===== src/rtl/input_debounce_sync_pkg.sv =====
// Shared definitions for the input debounce/synchroniser front end:
// state encodings and default parameter values.
`timescale 1ns/1ps
package input_debounce_sync_pkg;

    localparam int DEF_SYNC_STAGES     = 2;
    localparam int DEF_DEBOUNCE_CYCLES = 4;

    // Gray-ordered so each legal transition flips a single bit.
    typedef logic [1:0] state_t;

    localparam state_t ST_LOW       = 2'b00;
    localparam state_t ST_RISE_WAIT = 2'b01;
    localparam state_t ST_HIGH      = 2'b11;
    localparam state_t ST_FALL_WAIT = 2'b10;

    // The two WAIT states are exactly those whose bits differ.
    function automatic logic is_wait(state_t s);
        return s[1] ^ s[0];
    endfunction

endpackage


===== src/rtl/input_debounce_sync_sync_chain.sv =====
// Multi-flop synchroniser for one asynchronous input. Reusable for any
// async level signal; output is the last stage of the chain.
`timescale 1ns/1ps
module sync_chain
    import input_debounce_sync_pkg::*;
#(
    parameter int STAGES = DEF_SYNC_STAGES
) (
    input  logic Clk,
    input  logic nReset,
    input  logic AsyncIn,
    output logic SyncOut
);

    logic [STAGES-1:0] sync_q;

    // Shift the raw input in at stage 0; reset empties the chain to 0.
    always_ff @(posedge Clk or negedge nReset) begin
        if (!nReset) begin
            sync_q <= '0;
        end else begin
            sync_q <= {sync_q[STAGES-2:0], AsyncIn};
        end
    end

    assign SyncOut = sync_q[STAGES-1];

endmodule


===== src/rtl/input_debounce_sync.sv =====
// Debounces a synchronised raw input into a clean Level with one-cycle
// Rise/Fall strobes. A change is accepted only after the synchronised
// input holds its new value for DEBOUNCE_CYCLES consecutive cycles.
`timescale 1ns/1ps
module input_debounce_sync
    import input_debounce_sync_pkg::*;
#(
    parameter int SYNC_STAGES     = DEF_SYNC_STAGES,
    parameter int DEBOUNCE_CYCLES = DEF_DEBOUNCE_CYCLES
) (
    input  logic Clk,
    input  logic nReset,
    input  logic RawIn,
    output logic Level,
    output logic Rise,
    output logic Fall,
    output logic Busy
);

    localparam int               CNT_W    = $clog2(DEBOUNCE_CYCLES);
    localparam logic [CNT_W-1:0] CNT_ONE  = CNT_W'(1);
    localparam logic [CNT_W-1:0] CNT_LAST = CNT_W'(DEBOUNCE_CYCLES - 1);

    logic             syncd;
    state_t           state_q, state_d;
    logic [CNT_W-1:0] cnt_q, cnt_d;
    logic             level_d, rise_d, fall_d;

    sync_chain #(
        .STAGES (SYNC_STAGES)
    ) u_sync (
        .Clk     (Clk),
        .nReset  (nReset),
        .AsyncIn (RawIn),
        .SyncOut (syncd)
    );

    // Next-state logic: qualify a candidate change, drop back on any reversal.
    always_comb begin
        state_d = state_q;
        cnt_d   = cnt_q;
        level_d = Level;
        rise_d  = 1'b0;
        fall_d  = 1'b0;
        case (state_q)
            ST_LOW: begin
                if (syncd) begin
                    state_d = ST_RISE_WAIT;
                    cnt_d   = CNT_ONE;
                end
            end
            ST_RISE_WAIT: begin
                if (!syncd) begin
                    state_d = ST_LOW;
                    cnt_d   = '0;
                end else if (cnt_q == CNT_LAST) begin
                    state_d = ST_HIGH;
                    cnt_d   = '0;
                    level_d = 1'b1;
                    rise_d  = 1'b1;
                end else begin
                    cnt_d = cnt_q + CNT_ONE;
                end
            end
            ST_HIGH: begin
                if (!syncd) begin
                    state_d = ST_FALL_WAIT;
                    cnt_d   = CNT_ONE;
                end
            end
            ST_FALL_WAIT: begin
                if (syncd) begin
                    state_d = ST_HIGH;
                    cnt_d   = '0;
                end else if (cnt_q == CNT_LAST) begin
                    state_d = ST_LOW;
                    cnt_d   = '0;
                    level_d = 1'b0;
                    fall_d  = 1'b1;
                end else begin
                    cnt_d = cnt_q + CNT_ONE;
                end
            end
            default: begin
                state_d = ST_LOW;
                cnt_d   = '0;
            end
        endcase
    end

    // State, counter and all outputs are registered; reset aborts any qualify.
    always_ff @(posedge Clk or negedge nReset) begin
        if (!nReset) begin
            state_q <= ST_LOW;
            cnt_q   <= '0;
            Level   <= 1'b0;
            Rise    <= 1'b0;
            Fall    <= 1'b0;
            Busy    <= 1'b0;
        end else begin
            state_q <= state_d;
            cnt_q   <= cnt_d;
            Level   <= level_d;
            Rise    <= rise_d;
            Fall    <= fall_d;
            Busy    <= is_wait(state_d);
        end
    end

endmodule

===== config.mk =====
export PLATFORM = ihp-sg13g2
export DESIGN_NAME = input_debounce_sync
export DESIGN_NICKNAME = d
export VERILOG_FILES = /design/src/rtl/input_debounce_sync_pkg.sv /design/src/rtl/input_debounce_sync_sync_chain.sv /design/src/rtl/input_debounce_sync.sv
export SDC_FILE = /design/constraint.sdc
export NUM_CORES = 1
export LEC_CHECK = 0
export ABC_AREA = 1
export BUFFER_PORTS_ARGS = -buffer_cell sg13g2_buf_2
export CAP_MARGIN = 10
export CORE_AREA = 18 18 81 84
export DETAILED_ROUTE_END_ITERATION = 12
export DIE_AREA = 0 0 99 102
export PLACE_DENSITY = 0.32
export SLEW_MARGIN = 20
export SYNTH_ARGS = -nofsm -noshare
export SYNTH_HDL_FRONTEND = slang
export SYNTH_SLANG_ARGS = --single-unit

===== constraint.sdc =====
create_clock -name Clk -period 0.8 [get_ports Clk]
set_input_delay 0.16 -clock Clk [delete_from_list [all_inputs] [get_ports Clk]]
set_output_delay 0.16 -clock Clk [all_outputs]
set_load 0.005 [all_outputs]

==> Yosys cells after proc, flatten, opt, wreduce, memory -nomap -nowiden <==
Cells that the tools add are included.
{ "word_totals": {"n_memories": 0, "latch_bits": 0, "ram_bits": 0, "rom_bits": 0, "ff_bits": 10} }
{ "classes": {"div": 0, "mux": 23, "magnitude_cmp": 0, "mul": 0, "add_sub_neg": 1, "reduce_logical": 4, "n_shift": 0, "eq_ne": 10, "bitwise": 1} }
{ "op_table": {"columns": ["operator", "n"], "rows": [
  ["$mux 2", 11],
  ["$pmux 2 s4", 2],
  ["$mux 1", 9],
  ["$ne 2x2->1 const B", 4],
  ["$eq 2x2->1 const B", 3],
  ["$reduce_and 5->1", 1],
  ["$ne 2x1->1 const B", 2],
  ["$add 2x1->2 const B", 1],
  ["$eq 2x1->1 const B", 1],
  ["$logic_not 2->1", 1],
  ["$pmux 1 s2", 1],
  ["$reduce_and 2->1", 1],
  ["$reduce_bool 2->1", 1],
  ["$xor 1x1->1", 1]
]} }

==> Logic depth before layout (Yosys ltp) <==
Gate-level depths: netlist of the first run.
{ "logic_depth": {"depth_word": 5, "depth_mapped": 6} }

==> Modules after synthesis <==
From an unflattened synthesis of the first run, not the netlist that was laid out.
{ "hier_totals": {"cells_unflattened": 38, "area_unflattened_um2": 767.5} }
{ "by_module_without_submodules": {"columns": ["mod", "area_each_um2", "cells_each", "instances", "seq_area_each_um2"], "rows": [
  ["input_debounce_sync", 669.5, 36, 1, 391.9],
  ["sync_chain", 98.0, 2, 1, 98.0]
]} }

==> Worst setup path after synthesis of the first run <==
Ideal clock, no wire load.
{ "synth_path": {"kind": "register to register", "startpoint": "register u_sync.sync_q[1]", "endpoint": "register Busy", "stages_incl_launch_ff": 6, "arrival_time_ps": 493, "period_less_slack_ps": 611, "n_path_buf": 0, "setup_ps": 118, "path_slack_ps": 189, "path_cell_list": "dfrbpq_1 -> nor2_2 -> nand2_2 -> nand2_2 -> nand3_1 -> nand2_1"} }
{ "synth_via": {"elab_chain_cells": 3} }
{ "synth_lines": {"columns": ["element", "line_no", "text"], "rows": [
  ["start: declaration", "input_debounce_sync_sync_chain.sv:15", "logic [STAGES-1:0] sync_q;"],
  ["start signal: assignment", "input_debounce_sync_sync_chain.sv:22", "sync_q <= {sync_q[STAGES-2:0], AsyncIn};"],
  ["$mux 2, on equally long branches", null, null],
  ["$pmux 2 s4 *", "input_debounce_sync.sv:45", "case (state_q)"],
  ["$xor 1x1->1 *", "input_debounce_sync_pkg.sv:19", "return s[1] ^ s[0];"],
  ["end signal: assignment", "input_debounce_sync.sv:106", "Busy <= is_wait(state_d);"],
  ["end: declaration", "input_debounce_sync.sv:17", "output logic Busy"]
]} }
Every way passes the cells marked *; elsewhere a longest branch is shown, timed or not.
A chain may end at the register's enable or synchronous reset.

==> Worst setup path in the final report of the first run <==
Ends and elaborated chain as after synthesis.

==> impl_metrics.tcl, run 1 <==
set metrics [dict create \
    synth_area_um2 767 \
    drc 0 \
    rr_startpoint "u_sync.sync_q[1]" \
    cts_buffer_depth 2 \
    fin_worst_skew_ps 0.522 \
    first_global_vias 323 \
    wl_metal3_um 536 \
    clkTransAtPathRegs_ps 60 \
    max_clock_freq_mhz 1420 \
    io_pins 7 \
    wl_metal2_um 522 \
    first_pass_iters 2 \
    hold_start "RawIn" \
    dr_total_vias 278 \
    grt_max_degree 9 \
    insertion_delay_ps 160 \
    fin_ws_ps 97.3 \
    tritoncts "done" \
    dp_slack_ps 102 \
    hold_path_class "in -> reg" \
    leakagePower_uw 0.200 \
    htree_levels 1 \
    wl_metal4_um 0 \
    die_h_um 102 \
    num_rows 17 \
    drtIter0Drc 7 \
    grtUsageTotal_pct 1.80 \
    crit_arrival_ps 750 \
    rsz0062_at_grt "no" \
    endpoint_kind "register" \
    grt_overflow 0 \
    crit_type "reg -> reg" \
    drive_gt1_share_pct 42.6 \
    finalHoldViolations 0 \
    hold_buffers 0 \
    cap_viol_max_count 0 \
    avgSynthCellArea_um2 20.2 \
    wirelength_um 1060 \
    path_max_fanout 6 \
    dp_hpwl_um 801 \
    nNetsFinal 52 \
    antenna_cells 0 \
    min_period_ps 703 \
    power.total_uw 1300 \
    fin_crit_sh_pct 87.8 \
    tapCellCount 0 \
    cts_buffers 3 \
    coreArea_mm2 0.00401 \
    root_buffer "buf_2" \
    crit_start "u_sync.sync_q[1]" \
    synth_cells 38 \
    worstMarginPinSlew_ps 199 \
    peakVddDrop_mv 3.43 \
    die-area_mm2 0.0101 \
    drv_fanout 0 \
    vias_per_cell 5.91 \
    fill_cells 289 \
    portBuffers 6 \
    finalMaxSlewViolations 0 \
    antenna_found_initial 0 \
    ys_seq_area_share_pct 63.8 \
    yosys_warnings 1 \
    syn_to_final_growth_pct 8.75 \
    start_util_pct 19.1 \
    postCtsSetupBuffers 0 \
    synth_seq_cells 10 \
    outcome "complete, no violations" \
    setup_tns_ps 0 \
    gp_congestion 0.472 \
    synth_fp_nets 41 \
    startpoint_type "register" \
    grt_pass1_wl_um 1840 \
    ys_types 13 \
    relSlewSlack_pct 92.1 \
    setup_viol 0 \
    numClockSinks 10 \
    wl_per_cell_um 22.5 \
    ant_nets 0 \
    cp_data_required_time_ps 850 \
    dieWidth_um 99 \
    ctsResizeCount 0 \
    power_per_cell_area_mw_per_mm2 1550 \
]
==> stage by stage <==
stage / area (um2) / hold slack, ps / instances / utilization, %
floorplan: 767 / 184 / 38 / -
finish: 835 / 84.1 / 47 / 20.8
CTS: 835 / 76.8 / 47 / 20.8
detailed placement: 807 / 188 / 44 / 20.1
global placement: 807 / 188 / 44 / 20.1
global route: 835 / 66.1 / 47 / 20.8
==> path summary, 6_finish.rpt <==
path,to,slack [ps],cells after the start
setup reg to reg,Busy,100,5
hold reg to reg,u_sync.sync_q[1],200,0
min in group asynchronous,state_q[1],220,1
setup / recovery,Busy,100,5
max in group asynchronous,Busy,420,2
hold / removal,u_sync.sync_q[0],80,1
==> per-layer routing <==
metal	global-route usage, %	part of all wire (%)
Metal4	0	0
Metal5	0	0
Metal2	3.81	49
Metal3	3.42	51
==> synth_stat cells <==
| cell | n | area, um2 |
|---|---|---|
| buf_8 | 1 | 23.6 |
| nor2_1 | 1 | 7.26 |
| xor2_1 | 2 | 29.0 |
| inv_1 | 3 | 16.3 |
| o21ai_1 | 3 | 27.2 |
| inv_2 | 1 | 7.26 |
| nand2_2 | 6 | 65.3 |
| nand2_1 | 4 | 29.0 |
| a21oi_1 | 2 | 18.1 |
| nand3b_1 | 1 | 12.7 |
| nor2_2 | 3 | 32.7 |
| nand3_1 | 1 | 9.07 |
| dfrbpq_1 | 10 | 490 |
==> registers in the layout, indices dropped and copies added, names as in the netlist <==
name,flops
cnt_q,2
state_q,2
u_sync.sync_q,2
Busy,1
Fall,1
Level,1
Rise,1
==> critical path: stages (launching register included) <==
cell,delay (ps)
dfrbpq_1,250
nand2_2,90
nor2_2,70
nand2_2,80
nand3_1,60
nand2_1,50
==> where the power goes <==
part | internal, uW | total [uW] | switching, uW
registers | 838 | 921 | 83.5
clock network | 74.6 | 174 | 99.4
logic | 108 | 201 | 93.8
==> cell families (layout without fill, tap and decap cells) <==
logic type / count (synthesis) / after routing / synth area share [%]
buffers and inverters: 5 / 14 / 6.15
AO/OA/AOI/OAI: 5 / 5 / 5.91
flip-flops: 10 / 10 / 63.8
AND/OR/NAND/NOR: 16 / 16 / 20.3
XOR/XNOR: 2 / 2 / 3.78
==> layout make-up <==
class                           count  area, um2  share of cell area [%]
Inverter                            4       23.6                    2.83
Multi-Input combinational cell     23        230                    27.6
Sequential cell                    10        490                    58.7
Timing Repair Buffer                7       63.5                    7.61
Clock buffer                        3       27.2                    3.26
==> placed cells by master (no fill, tap or decap) <==
master and count:
nand3_1 1, nor2_2 3, nor2_1 1, buf_2 10, o21ai_1 3, nand3b_1 1
inv_2 1, nand2_2 6, nand2_1 4, a21oi_1 2, inv_1 3, xor2_1 2
dfrbpq_1 10
Note: power is estimated with default switching activity, not from simulation.
==> run 2: changes to the inputs <==
==> constraint.sdc (replaced) <==
create_clock -name Clk -period 0.8 [get_ports Clk]
set_input_delay 0.08 -clock Clk [delete_from_list [all_inputs] [get_ports Clk]]
set_output_delay 0.08 -clock Clk [all_outputs]
set_load 0.005 [all_outputs]
==> run 2 against run 1 <==
  * Count of clock-buffer cells in the layout unchanged
  * Maximum frequency decreased by 0.11%
  * Total power decreased by 0.51%
  * Non-clock buffer count increased by 1
  * Largest power group unchanged
  * Clock power decreased by 4%
==> impl_metrics.tcl, run 2 (same netlist as run 1, synthesis figures left out) <==
set metrics [dict create \
    gp_congestion 0.473 \
    drive_gt1_share_pct 39.6 \
    fin_crit_sh_pct 87.9 \
    syn_to_final_growth_pct 10.6 \
    cap_viol_max_count 0 \
    antenna_cells 0 \
    insertion_delay_ps 150 \
    min_period_ps 703 \
    dieWidth_um 99 \
    place_area_um2 806 \
    fill_cells 286 \
    vias_per_cell 5.42 \
    outcome "complete, no violations" \
    tapCellCount 0 \
    antenna_found_initial 0 \
    htree_levels 1 \
    path_max_fanout 6 \
    wl_per_cell_um 21.4 \
    dp_hpwl_um 805 \
    die_h_um 102 \
    crit_chain "nor2_2 > nand2_2 > nand2_2 > nand3_1 > nand2_1" \
    worstMarginPinSlew_ps 189 \
    start_util_pct 19.1 \
    startpoint_type "register" \
    num_rows 17 \
    cp_data_required_time_ps 840 \
    nNetsFinal 53 \
    coreArea_mm2 0.00401 \
    ant_nets 0 \
    leakagePower_uw 0.200 \
    power_per_cell_area_mw_per_mm2 1520 \
    finalMaxSlewViolations 0 \
    largestRegisters "cnt_q x2, state_q x2, u_sync.sync_q x2" \
    peakVddDrop_mv 6.15 \
    fin_worst_skew_ps 0.829 \
    grt_max_degree 9 \
    rsz0062_at_grt "no" \
    cts_buffer_depth 2 \
    dr_total_vias 260 \
    cts_buffers 3 \
    drtIter0Drc 17 \
    clkTransAtPathRegs_ps 50 \
    drv_fanout 0 \
    final_area_um2 849 \
    numClockSinks 10 \
    critPathSlowestCell "dfrbpq_1" \
    wirelength_um 1030 \
    grtUsageTotal_pct 1.62 \
    first_pass_iters 4 \
    root_buffer "buf_2" \
    endpoint_kind "register" \
    drc 0 \
    grt_pass1_wl_um 1600 \
    max_clock_freq_mhz 1420 \
    postCtsSetupBuffers 0 \
    hold_path_class "in -> async" \
    tritoncts "done" \
    relSlewSlack_pct 92.5 \
    setup_tns_ps 0 \
    portBuffers 6 \
    setup_viol 0 \
    finalHoldViolations 0 \
    final_common_cell "dfrbpq_1" \
    grt_overflow 0 \
    cp_common_cell "nand2_2" \
    die-area_mm2 0.0101 \
    io_pins 7 \
    mostFrequentLayoutCells "dfrbpq_1, buf_2, nand2_2" \
    crit_arrival_ps 740 \
    crit_path_max_incr_delay_ps 230 \
    crit_type "reg -> reg" \
    first_global_vias 263 \
]
[run 2: power by group]
| part | switching, uW | total [uW] | internal [uW] |
|---|---|---|---|
| sequential | 82.1 | 920 | 838 |
| clock | 92.1 | 167 | 74.4 |
| combinational | 93.4 | 203 | 110 |
| total | 268 | 1290 | 1020 |
[run 2: repair_timing]
action / CTS / global route
endpoints found under the setup margin: 0 / 0
hold buffers: 0 / 1
gates resized for setup: 0 / 0
endpoints found under the hold margin: 0 / 1
[run 2: per-layer routing]
| metal | vias up | routed length (um) | track usage (%) |
|---|---|---|---|
| Metal1 | 147 | - | - |
| Metal3 | 2 | 494 | 3.01 |
| Metal4 | 0 | 10 | 0 |
| Metal2 | 111 | 524 | 3.48 |
| Metal5 | - | 0 | 0 |
[run 2: area by class of cell]
| type | instances | area, um2 | share of cell area, % |
|---|---|---|---|
| inverter | 4 | 23.6 | 2.78 |
| clock buffer | 3 | 27.2 | 3.21 |
| multi-input combinational | 23 | 230 | 27.1 |
| timing repair buffer | 8 | 78.0 | 9.19 |
| sequential | 10 | 490 | 57.7 |
[run 2: path summary, 6_finish.rpt]
kind                            slack [ps]              from               end  cells past startpoint
worst max-delay path                   100  u_sync.sync_q[1]              Busy                      5
worst min-delay path                   160            nReset        state_q[1]                      1
worst max register to register         100  u_sync.sync_q[1]              Busy                      5
worst min register to register         200  u_sync.sync_q[0]  u_sync.sync_q[1]                      0
max in group asynchronous              460            nReset  u_sync.sync_q[0]                      2
min in group Clk                       200  u_sync.sync_q[0]  u_sync.sync_q[1]                      0
[run 2: worst max-delay path: cells and delay by family, from the launching register on]
| family | cells | cell delay (ps) |
|---|---|---|
| flops | 1 | 230 |
| simple gates | 5 | 350 |
[run 2: metrics by stage]
step	cells	hold WS, ps	util (%)	total power, uW	setup slack, ps
6_report	48	162	21.2	1290	96.5
5_1_grt	48	152	21.2	1370	3.52
4_1_cts	47	0.688	20.8	1310	81.2
3_5_place_dp	44	174	20.1	1140	95.4
3_3_place_gp	44	173	20.1	1140	99.1
2_1_floorplan	38	112	-	1100	189
